<file path="src/rtl/clock_time_ctrl_if.sv">
// Button inputs and display/status outputs of the mm:ss clock controller.
// The controller connects through the slave modport; the stimulus side uses master.
interface clock_time_ctrl_if;
   logic       btn_mode;
   logic       btn_inc;
   logic [2:0] min10;
   logic [3:0] min;
   logic [2:0] sec10;
   logic [3:0] sec;
   logic [1:0] mode;
   logic       tick;
   logic       blank;

   modport master (
      output btn_mode, btn_inc,
      input  min10, min, sec10, sec, mode, tick, blank
   );

   modport slave (
      input  btn_mode, btn_inc,
      output min10, min, sec10, sec, mode, tick, blank
   );
endinterface

</file>
<file path="src/rtl/clock_time_ctrl.sv">
// BCD minutes:seconds clock with a run/set-minutes/set-seconds mode FSM, updated on the falling clock edge.
// Define CLOCK_TIME_CTRL_BLINK_EN to add the blink-phase register that drives blank while setting.
module clock_time_ctrl #(
   parameter int TICK_DIV = 50000000
) (
   input logic          clock,
   input logic          reset_n,
   clock_time_ctrl_if.slave bus
);

   localparam int CW = (TICK_DIV > 2) ? $clog2(TICK_DIV) : 1;
   localparam logic [CW-1:0] CNT_LAST = CW'(TICK_DIV - 1);

   localparam logic [1:0] RUN     = 2'b00;
   localparam logic [1:0] SET_MIN = 2'b01;
   localparam logic [1:0] SET_SEC = 2'b10;

   logic [CW-1:0] cnt;
   logic [1:0]    state;
   logic          prev_mode;
   logic          prev_inc;
   logic [2:0]    min10_q;
   logic [3:0]    min_q;
   logic [2:0]    sec10_q;
   logic [3:0]    sec_q;

   logic          tick;
   logic          mode_edge;
   logic          inc_edge;
   logic          sec_wrap;
   logic [6:0]    sec_next;
   logic [6:0]    min_next;

   // One BCD step 00..59; 59 and any out-of-range value fall back to 00.
   function automatic logic [6:0] bcd_step(input logic [2:0] tens, input logic [3:0] units);
      logic [6:0] r;
      if (tens > 3'd5 || units > 4'd9 || (tens == 3'd5 && units == 4'd9))
         r = 7'd0;
      else if (units == 4'd9)
         r = {tens + 3'd1, 4'd0};
      else
         r = {tens, units + 4'd1};
      return r;
   endfunction

   assign tick      = (cnt == CNT_LAST);
   assign mode_edge = bus.btn_mode & ~prev_mode;
   assign inc_edge  = bus.btn_inc & ~prev_inc & ~mode_edge;
   assign sec_next  = bcd_step(sec10_q, sec_q);
   assign min_next  = bcd_step(min10_q, min_q);
   assign sec_wrap  = (sec10_q == 3'd5) && (sec_q == 4'd9);

   // Prescaler also restarts when leaving SET_SEC so RUN resumes on a full second.
   always_ff @(negedge clock or negedge reset_n) begin
      if (!reset_n) begin
         cnt       <= '0;
         prev_mode <= 1'b1;
         prev_inc  <= 1'b1;
      end else begin
         prev_mode <= bus.btn_mode;
         prev_inc  <= bus.btn_inc;
         if (tick || (mode_edge && state == SET_SEC))
            cnt <= '0;
         else
            cnt <= cnt + CW'(1);
      end
   end

   always_ff @(negedge clock or negedge reset_n) begin
      if (!reset_n) begin
         state <= RUN;
      end else if (mode_edge) begin
         case (state)
            RUN:     state <= SET_MIN;
            SET_MIN: state <= SET_SEC;
            default: state <= RUN;
         endcase
      end
   end

   // Time fields; the step applied depends on the mode in force before any transition.
   always_ff @(negedge clock or negedge reset_n) begin
      if (!reset_n) begin
         min10_q <= '0;
         min_q   <= '0;
         sec10_q <= '0;
         sec_q   <= '0;
      end else begin
         case (state)
            RUN: begin
               if (tick) begin
                  {sec10_q, sec_q} <= sec_next;
                  if (sec_wrap)
                     {min10_q, min_q} <= min_next;
               end
            end
            SET_MIN: begin
               if (inc_edge)
                  {min10_q, min_q} <= min_next;
            end
            SET_SEC: begin
               if (inc_edge)
                  {sec10_q, sec_q} <= sec_next;
            end
            default: ;
         endcase
      end
   end

`ifdef CLOCK_TIME_CTRL_BLINK_EN
   logic phase;

   always_ff @(negedge clock or negedge reset_n) begin
      if (!reset_n)
         phase <= 1'b0;
      else if (mode_edge)
         phase <= 1'b0;
      else if (tick)
         phase <= ~phase;
   end

   assign bus.blank = (state != RUN) & phase;
`else
   assign bus.blank = 1'b0;
`endif

   assign bus.min10 = min10_q;
   assign bus.min   = min_q;
   assign bus.sec10 = sec10_q;
   assign bus.sec   = sec_q;
   assign bus.mode  = state;
   assign bus.tick  = tick;

endmodule

</file>
<file path="src/flat_wrapper.sv">
// flat-port wrapper written by rule: the top's interface ports become plain ports
module clock_time_ctrl_flat 
#(
   parameter int TICK_DIV = 50000000
)
  (clock, reset_n, bus_btn_mode, bus_btn_inc, bus_min10, bus_min, bus_sec10, bus_sec, bus_mode, bus_tick, bus_blank);
  clock_time_ctrl_if bus_i ();
  input logic clock;
  input logic reset_n;
  input wire logic [$bits(bus_i.btn_mode)-1:0] bus_btn_mode;
  input wire logic [$bits(bus_i.btn_inc)-1:0] bus_btn_inc;
  output wire logic [$bits(bus_i.min10)-1:0] bus_min10;
  output wire logic [$bits(bus_i.min)-1:0] bus_min;
  output wire logic [$bits(bus_i.sec10)-1:0] bus_sec10;
  output wire logic [$bits(bus_i.sec)-1:0] bus_sec;
  output wire logic [$bits(bus_i.mode)-1:0] bus_mode;
  output wire logic [$bits(bus_i.tick)-1:0] bus_tick;
  output wire logic [$bits(bus_i.blank)-1:0] bus_blank;
  assign bus_i.btn_mode = bus_btn_mode;
  assign bus_i.btn_inc = bus_btn_inc;
  assign bus_min10 = bus_i.min10;
  assign bus_min = bus_i.min;
  assign bus_sec10 = bus_i.sec10;
  assign bus_sec = bus_i.sec;
  assign bus_mode = bus_i.mode;
  assign bus_tick = bus_i.tick;
  assign bus_blank = bus_i.blank;
  clock_time_ctrl #(.TICK_DIV(TICK_DIV)) u_core (.clock(clock), .reset_n(reset_n), .bus(bus_i));
endmodule
</file>
<file path="config.mk">
export PLATFORM = asap7
export DESIGN_NAME = clock_time_ctrl_flat
export DESIGN_NICKNAME = d
export VERILOG_FILES = /design/src/rtl/clock_time_ctrl_if.sv /design/src/rtl/clock_time_ctrl.sv /design/src/flat_wrapper.sv
export SDC_FILE = /design/constraint.sdc
export NUM_CORES = 1
export LEC_CHECK = 0
export BUFFER_PORTS_ARGS = -buffer_cell BUFx4_ASAP7_75t_R
export CORE_MARGIN = 2
export CORE_UTILIZATION = 40
export CORNER = WC
export CTS_BUF_LIST = BUFx2_ASAP7_75t_R
export DETAILED_ROUTE_END_ITERATION = 7
export HOLD_SLACK_MARGIN = 15.0
export PLACE_DENSITY = 0.67
export SYNTH_ARGS = -nofsm -noshare
export SYNTH_HDL_FRONTEND = slang
export SYNTH_SLANG_ARGS = --single-unit
</file>
<file path="constraint.sdc">
# times in ps, capacitances in fF
create_clock -name clock -period 610 [get_ports clock]
set_clock_uncertainty 20 [all_clocks]
set_input_delay 30.5 -clock clock [delete_from_list [all_inputs] [get_ports clock]]
set_output_delay 30.5 -clock clock [all_outputs]
set_load 5 [all_outputs]
</file>
==> results of run 1 <==
## power by group through the flow
stage	clock, uW	sequential, uW	combinational (uW)
4_1_cts	57.7	70.6	100
3_5_place_dp	12.7	72.7	86.0
5_1_grt	64.0	71.9	110
2_1_floorplan	12.7	75.8	58.8
3_3_place_gp	12.7	72.3	85.2
6_report	56.9	71.1	105
## cells by family (layout without fill, tap and decap cells)
family | after synthesis | count (layout)
flops | 44 | 44
other cells | 2 | 45
buf+inv | 37 | 171
compound gates | 43 | 43
xor+xnor | 6 | 6
simple gates | 113 | 113
## cell usage in the layout, fill, tap and decap left out, drive strengths merged, types with 6 or more instances in the layout
cell	Yosys	final
DFFASRHQN	44	44
OR3	22	22
OR5	7	7
OR2	7	7
OR4	13	13
BUF	16	105
AO22	6	6
OAI21	8	8
NAND2	17	17
AND2	13	13
INV	21	66
AND3	25	25
TIEHI	1	44
## cell type report
cell class / instances / area [um2]
Timing Repair Buffer: 100 / 8.73
Sequential cell: 44 / 16.7
Fill cell: 458 / 36.2
Clock inverter: 46 / 2.04
Tap cell: 68 / 1.98
Clock buffer: 5 / 0.365
Multi-Input combinational cell: 162 / 17.2
Inverter: 20 / 1.09
Tie cell: 45 / 1.97
## metal layers
| layer | wire, um | vias to the layer above | track usage, % |
|---|---|---|---|
| M7 | 0 | - | 0 |
| M6 | 0 | 0 | 0 |
| M5 | 25 | 0 | 2.42 |
| M4 | 53 | 34 | 1.62 |
| M3 | 360 | 141 | 9.33 |
| M2 | 272 | 1627 | 10.4 |
| M1 | - | 1177 | - |
## what timing repair did
action                     in CTS  in global routing
pin swaps                       3                  3
setup endpoints to repair      17                 17
setup buffers                  23                 11
resized for setup              42                  5
## worst reg2reg max path: cells and delay by family, from the launching register on
family	cells	stage delay (ps)
xor gates and xnor gates	1	59
buffers and inverters	1	43
DFF	1	106
and+or+nand+nor	4	317
## flip-flops by register name, indices dropped and copies added, names as in the netlist
register and count:
u_core.bus.min 4, u_core.cnt 26, u_core.prev_inc 1, u_core.prev_mode 1
u_core.bus.sec 4, u_core.bus.mode 2, u_core.bus.sec10 3, u_core.bus.min10 3
## stage by stage
stage | instances | power, uW | area (um2)
floorplan | 288 | 147 | 38.1
global placement | 406 | 170 | 44.3
detailed placement | 406 | 171 | 44.3
CTS | 479 | 229 | 49.2
global route | 490 | 246 | 50.0
finish | 490 | 233 | 50.0
## worst paths after layout
| kind | end |
|---|---|
| max | bus_tick |
| min | u_core.cnt[2] |
| max reg2reg | u_core.cnt[20] |
| min reg2reg | u_core.cnt[2] |
| max in group asynchronous | u_core.bus.sec[3] |
| min in group asynchronous | u_core.bus.min10[0] |
==> impl_metrics.tcl, run 1 <==
set metrics [dict create \
    diodes 0 \
    clock-sinks 44 \
    cts_buffer_depth 2 \
    ys_seq_area_share_pct 46.4 \
    cp_max_fo 2 \
    pre_cts_ws_ps -127 \
    cellInternalPower_uw 135 \
    ys_types 35 \
    setup_viol 17 \
    synthSimpleGateAreaFrac_pct 29.2 \
    cts_buffers 5 \
    switching_share_pct 42.0 \
    tritoncts "built" \
    fin_util_pct 58.0 \
    grt_max_degree 37 \
    dr.pass1.iters 3 \
    rsz0062_at_grt "yes" \
    relSlewSlack_pct 58.8 \
    maxCapViolations 0 \
    setup_ws_ps -209 \
    postSynthCellCount 245 \
    rows 34 \
    syn_area_um2 36.0 \
    clockRootBuffer "BUFx2" \
    ios 22 \
    grt-ovfl-total 0 \
    yosys_warnings 1 \
    cp.buffers_inverters 2 \
    critPathMaxStageDelay_ps 94 \
    core_um2 86.3 \
    synth_xor_area_share_pct 2.68 \
    vias 2979 \
    hold_start "u_core.cnt[2]" \
    ir_drop_v 0.00219 \
    hold_buffers 0 \
    rrSetupSlack_ps 29 \
    synth_top_area_cell "DFFASRHQNx1" \
    arrival_ps 769 \
    wl_um 711 \
    finalHoldViolCount 0 \
    ant_nets 0 \
    path_depth 5 \
    track_usage_pct 4.83 \
    clkLatencyLatePin_ps 108 \
    htreeDepth 2 \
    clk_pin_slew_ps 22 \
    critPathTopFamily "simple AND/OR/NAND/NOR gates" \
    synth_ff_type "DFFASRHQNx1" \
    synth_comb_area_leader "simple AND/OR/NAND/NOR gates" \
    netlist.area_leader.share_pct 46.4 \
    via_per_inst 6.08 \
    pwr-share-comb_pct 45.1 \
    ys_ff_latch 44 \
    switching_power_uw 97.8 \
    fin_tns_setup_ps -357 \
    path_cells "OR5x1 > OR5x2 > OR3x1 > INVx2 > BUFx6f" \
    slowest_stage "DFFASRHQNx1" \
    die_height_um 13.5 \
    netlist_top_cells_count "DFFASRHQNx1 (44), AND3x1 (25), OR3x1 (22)" \
    seqPwrFrac_pct 30.5 \
    status "finished with violations" \
    path_class "reg -> out" \
    dp_hpwl_um 501 \
    r2r-start "u_core.cnt[2]" \
    synth_area_leaders "DFFASRHQNx1 (46%), AND3x1 (6.1%), OR3x1 (5.4%), NAND2x1 (4.1%), OR4x1 (3.4%)" \
    worst_pin_slew_ps 132 \
    violations "negative setup slack" \
    dieWidth_um 13.5 \
    grt_pass1_wl_mm 1.21 \
    synthAdderAreaFrac_pct 0 \
    initial_core_util_pct 41.7 \
    endpoint_kind "output pin" \
    grt_pass1_vias 2804 \
    p_clk_share_pct 24.4 \
    startpoint "u_core.cnt[23]" \
    drt_iter0_drc 26 \
    fin_nets 426 \
    gp_congestion 0.513 \
    p_leak_uw 0.592 \
    synth_async_sr_flop_share_pct 100 \
    power_density_mw_per_mm2 4660 \
    finalMaxSlewViolations 0 \
    die_area_um2 182 \
    holdPathStages 2 \
    post_synth.cell_area_avg_um2 0.147 \
    start_kind "flop" \
    portBuffers 20 \
    worst_hold_slack_ps 90.5 \
    critPathRequiredTime_ps 560 \
    drive_gt1_share_pct 39.1 \
    drc 0 \
    synth-compound-area-share_pct 15.4 \
    worstRegToRegCells 6 \
    wl_per_cell_um 1.45 \
    area_growth_pct 39.1 \
    worstHoldPathType "reg -> reg" \
    yosysMostFrequentCell "DFFASRHQNx1" \
]
Note: power is estimated with default switching activity, not from simulation.
==> run 2: changes to the inputs <==
Settings changed: PLACE_DENSITY 0.67 to 0.65, TNS_END_PERCENT from default to 1.
==> run 2 against run 1 <==
  * The run still ends with negative setup slack unresolved
  * Total power shrank 4.9%
  * Via count shrank 5.7%
  * Cell count decreased by 5.9%
  * Wire length shrank 3.2%
  * Cell area is 4.6% lower
  * Non-clock buffer count decreased by 30
  * Critical path type unchanged
  * Largest cell class unchanged
  * Highest routed layer unchanged
==> impl_metrics.tcl, run 2 (synthesis results as in run 1) <==
set metrics [dict create \
    start_kind "flop" \
    track_usage_pct 4.68 \
    rsz0062_at_grt "yes" \
    cts_buffer_depth 2 \
    wl_um 688 \
    path_cells "OR5x1 > OR5x2 > OR3x1 > INVx2 > BUFx6f" \
    finalHoldViolCount 0 \
    cts_buffers 5 \
    regMostFlops "u_core.cnt" \
    drc 0 \
    setup_viol 17 \
    dieWidth_um 13.5 \
    tritoncts "built" \
    clockRootBuffer "BUFx2" \
    ir_drop_v 0.00185 \
    die_area_um2 182 \
    endpoint_kind "output pin" \
    multi_input_area_um2 17.0 \
    grt_pass1_wl_mm 1.17 \
    placedInstanceArea_um2 44.3 \
    gp_congestion 0.526 \
    via_per_inst 6.10 \
    violations "negative setup slack" \
    ant_nets 0 \
    vias 2810 \
    slowest_stage "DFFASRHQNx1" \
    dp_hpwl_um 500 \
    diodes 0 \
    layout_commonest_cell "INVx1" \
    grt_pass1_vias 2807 \
    clk_pin_slew_ps 23 \
    clkLatencyLatePin_ps 106 \
    die_height_um 13.5 \
    cp_max_fo 2 \
    ios 22 \
    design_area_um2 47.7 \
    pre_cts_ws_ps -125 \
    maxCapViolations 0 \
    htreeDepth 2 \
    grt-ovfl-total 0 \
    regArea_um2 16.7 \
    relSlewSlack_pct 57.1 \
    critPathRequiredTime_ps 560 \
    finalMaxSlewViolations 0 \
    critPathMaxStageDelay_ps 93 \
    initial_core_util_pct 41.7 \
    dr.pass1.iters 3 \
    status "finished with violations" \
    area_growth_pct 32.8 \
    p_leak_uw 0.542 \
    nFillCells 491 \
    path_class "reg -> out" \
    cp.buffers_inverters 2 \
    worst_pin_slew_ps 137 \
    wl_per_cell_um 1.49 \
    arrival_ps 766 \
    critPathTopFamily "simple AND/OR/NAND/NOR gates" \
    drt_iter0_drc 56 \
    power_density_mw_per_mm2 4640 \
    drive_gt1_share_pct 33.6 \
    layout_common_cells "INVx1 (52), BUFx2 (50), DFFASRHQNx1 (44), TIEHIx1 (44), AND3x1 (25)" \
    core_um2 86.3 \
    largest_register_ffs 26 \
    grt_max_degree 37 \
    worstHoldPathType "reg -> reg" \
    setup_ws_ps -207 \
    portBuffers 20 \
    fin_nets 396 \
    clock-sinks 44 \
    rows 34 \
]
==> run 2: worst paths after layout <==
check                            startpoint                 end  slack (ps)  depth (start not counted)
setup / recovery             u_core.cnt[22]            bus_tick        -207                          5
hold / removal             u_core.prev_mode  u_core.bus.mode[0]          91                          2
setup reg to reg              u_core.cnt[3]      u_core.cnt[20]          48                          6
hold reg to reg            u_core.prev_mode  u_core.bus.mode[0]          91                          2
max in group asynchronous           reset_n      u_core.cnt[20]         227                          2
min in group asynchronous           reset_n   u_core.bus.min[3]         231                          1
==> run 2: area by class of cell <==
| class | instances | area share (%) |
|---|---|---|
| multi-input combinational | 162 | 35.6 |
| sequential | 44 | 34.9 |
| timing repair buffer | 70 | 13.9 |
| clock inverter | 47 | 4.34 |
| tap | 68 | 4.15 |
| tie | 45 | 4.12 |
| inverter | 20 | 2.26 |
| clock buffer | 5 | 0.763 |
==> run 2: power by group <==
part | switching [uW] | internal [uW]
clock | 38.4 | 18.2
combinational | 47.3 | 45.8
sequential | 7.76 | 63.6
total | 93.5 | 128
==> run 2: repair_timing <==
action / in CTS / in global routing
gates cloned: 0 / 0
endpoints found under the hold margin: 0 / 0
hold buffers: 0 / 0
pin swaps: 3 / 0
endpoints found under the setup margin: 17 / 17
setup buffers: 2 / 0
resized for setup: 45 / 1
==> run 2: tightest hold or removal path, cell delays in order, from the launching register on <==
cell	delay, ps
DFFASRHQNx1	89
NAND2x1	23
AO21x1	31
==> run 2: layer usage <==
layer / wire length [um] / global-route usage (%) / vias up
M7: 0 / 0 / -
M6: 0 / 0 / 0
M5: 24 / 2.26 / 0
M4: 46 / 1.42 / 31
M3: 351 / 9.20 / 130
M2: 264 / 10.0 / 1530
M1: - / - / 1119
==> run 2: through the flow <==
stage | total power [uW] | hold slack, ps | util [%] | setup TNS, ps | instances
after floorplan | 146 | 73.9 | - | -215 | 288
after global placement | 171 | 90.9 | 51.4 | -1295 | 408
after detailed placement | 172 | 91.3 | 51.4 | -1362 | 408
after CTS | 223 | 90.8 | 55.3 | -570 | 461
after global routing | 234 | 99.3 | 55.4 | -797 | 461
final | 222 | 91.2 | 55.4 | -537 | 461
==> run 3: changes to the inputs <==
Settings changed: REMOVE_ABC_BUFFERS from default to 1.
==> run 3 against run 2 <==
  * Clock power grew 4.9%
  * Cell count grew 0.22%
  * Largest power group unchanged
  * Critical path depth is the same
  * The flow still finishes with violations (negative setup slack)
  * Wire length shrank 1.3%
  * Core utilization grew 0.15 points
  * Worst setup slack lost 1.7 ps
  * Highest routed layer unchanged
==> impl_metrics.tcl, run 3 (synthesis results as in run 1) <==
set metrics [dict create \
    top_layer "M5" \
    p_clk_share_pct 26.6 \
    path_depth 5 \
    layout_common_cells "INVx1 (51), BUFx2 (50), DFFASRHQNx1 (44), TIEHIx1 (44), AND3x1 (25)" \
    worstHoldPathType "reg -> reg" \
    die_area_um2 182 \
    slowest_stage "DFFASRHQNx1" \
    pwr-share-comb_pct 40.6 \
    cts_buffer_depth 2 \
    die_height_um 13.5 \
    dr.pass1.iters 4 \
    rows 34 \
    vias 2804 \
    portBuffers 20 \
    critPathTopFamily "simple AND/OR/NAND/NOR gates" \
    fin_nets 398 \
    wl_m3_um 334 \
    fin_tns_setup_ps -632 \
    grt_max_degree 38 \
    path_class "reg -> out" \
    start_kind "flop" \
    regMostFlops "u_core.cnt" \
    arrival_ps 768 \
    gp_congestion 0.497 \
    setup_ws_ps -209 \
    dp_hpwl_um 500 \
    grt-ovfl-total 0 \
    p_leak_uw 0.545 \
    drc 0 \
    drt_iter0_drc 30 \
    rsz0062_at_grt "yes" \
    clockRootBuffer "BUFx2" \
    path_cells "OR5x1 > OR5x2 > OR3x1 > INVx1 > BUFx6f" \
    fin_util_pct 55.5 \
    setup_viol 17 \
    area_growth_pct 33.1 \
    maxCapViolations 0 \
    finalMaxSlewViolations 0 \
    drive_gt1_share_pct 34.0 \
    endpoint_kind "output pin" \
    dieWidth_um 13.5 \
    wl_um 679 \
    cts_buffers 5 \
    hold_buffers 0 \
    cp_max_fo 2 \
    clkLatencyLatePin_ps 110 \
    largest_register_ffs 26 \
    ir_drop_v 0.00159 \
    critPathMaxStageDelay_ps 93 \
    ant_nets 0 \
    grt_pass1_vias 2752 \
    layout_commonest_cell "INVx1" \
    status "finished with violations" \
    switching_power_uw 95.1 \
    worstRegToRegCells 6 \
    switching_share_pct 42.6 \
    relSlewSlack_pct 58.0 \
    core_um2 86.3 \
    placedInstanceArea_um2 44.3 \
    power_density_mw_per_mm2 4660 \
    cp.buffers_inverters 2 \
    holdPathStages 1 \
    via_per_inst 6.07 \
    ios 22 \
    violations "negative setup slack" \
    finalHoldViolCount 0 \
    worst_pin_slew_ps 135 \
    clock-sinks 44 \
    track_usage_pct 4.62 \
    cellInternalPower_uw 127 \
    wl_per_cell_um 1.47 \
    critPathRequiredTime_ps 560 \
    tritoncts "built" \
    wl_m4_um 49 \
    seqPwrFrac_pct 32.8 \
    diodes 0 \
    initial_core_util_pct 41.7 \
    design_area_um2 47.9 \
    grt_pass1_wl_mm 1.15 \
    clk_pin_slew_ps 23 \
    m2_length_um 268 \
    htreeDepth 2 \
]
-- run 3: cell types whose count changed in the layout (fill, tap and decap cells not counted), sizes merged --
| cell | change |
|---|---|
| INV | -1 |
| BUF | +2 |
-- run 3: what timing repair did --
item / CTS / global route
setup endpoints to repair: 17 / 17
pin swaps: 3 / 0
resized for setup: 46 / 0
setup buffers: 2 / 1
-- run 3: cell type report --
class	instances	area, um2
Fill cell	481	38.4
Multi-Input combinational cell	162	17.0
Sequential cell	44	16.7
Timing Repair Buffer	72	6.74
Clock inverter	46	2.10
Tap cell	68	1.98
Tie cell	45	1.97
Inverter	20	1.06
Clock buffer	5	0.365
-- run 3: power by group through the flow --
| stage | clock network, uW | registers (uW) | logic (uW) |
|---|---|---|---|
| after floorplan | 12.7 | 77.2 | 52.9 |
| after global placement | 12.7 | 72.9 | 84.6 |
| after detailed placement | 12.7 | 73.0 | 85.5 |
| after CTS | 60.1 | 73.2 | 91.1 |
| after global routing | 66.3 | 74.1 | 95.6 |
| final | 59.4 | 73.1 | 90.5 |
-- run 3: final timing paths --
path / startpoint / endpoint / slack [ps]
max reg2reg: u_core.cnt[0] / u_core.cnt[20] / 45
min: u_core.bus.sec[1] / u_core.bus.sec[1] / 86
min in group asynchronous: reset_n / u_core.bus.min10[2] / 231
max in group asynchronous: reset_n / u_core.cnt[19] / 231
min reg2reg: u_core.bus.sec[1] / u_core.bus.sec[1] / 86
max: u_core.cnt[19] / bus_tick / -209
-- run 3: metrics by stage --
stage                     total power [uW]  setup WS, ps  hold WS (ps)  std cells
after floorplan                        143          -141          73.9        272
after global placement                 170          -113          81.4        409
after detailed placement               171          -116          83.6        409
after CTS                              224          -214          87.5        461
after global routing                   236          -229          91.4        462
final                                  223          -209          86.1        462
-- run 3: metal layers --
layer | global-route usage (%) | vias to the layer above
M1 | - | 1122
M2 | 10.0 | 1525
M3 | 8.75 | 123
M4 | 1.53 | 34
M5 | 2.35 | 0
M6 | 0 | 0
M7 | 0 | -
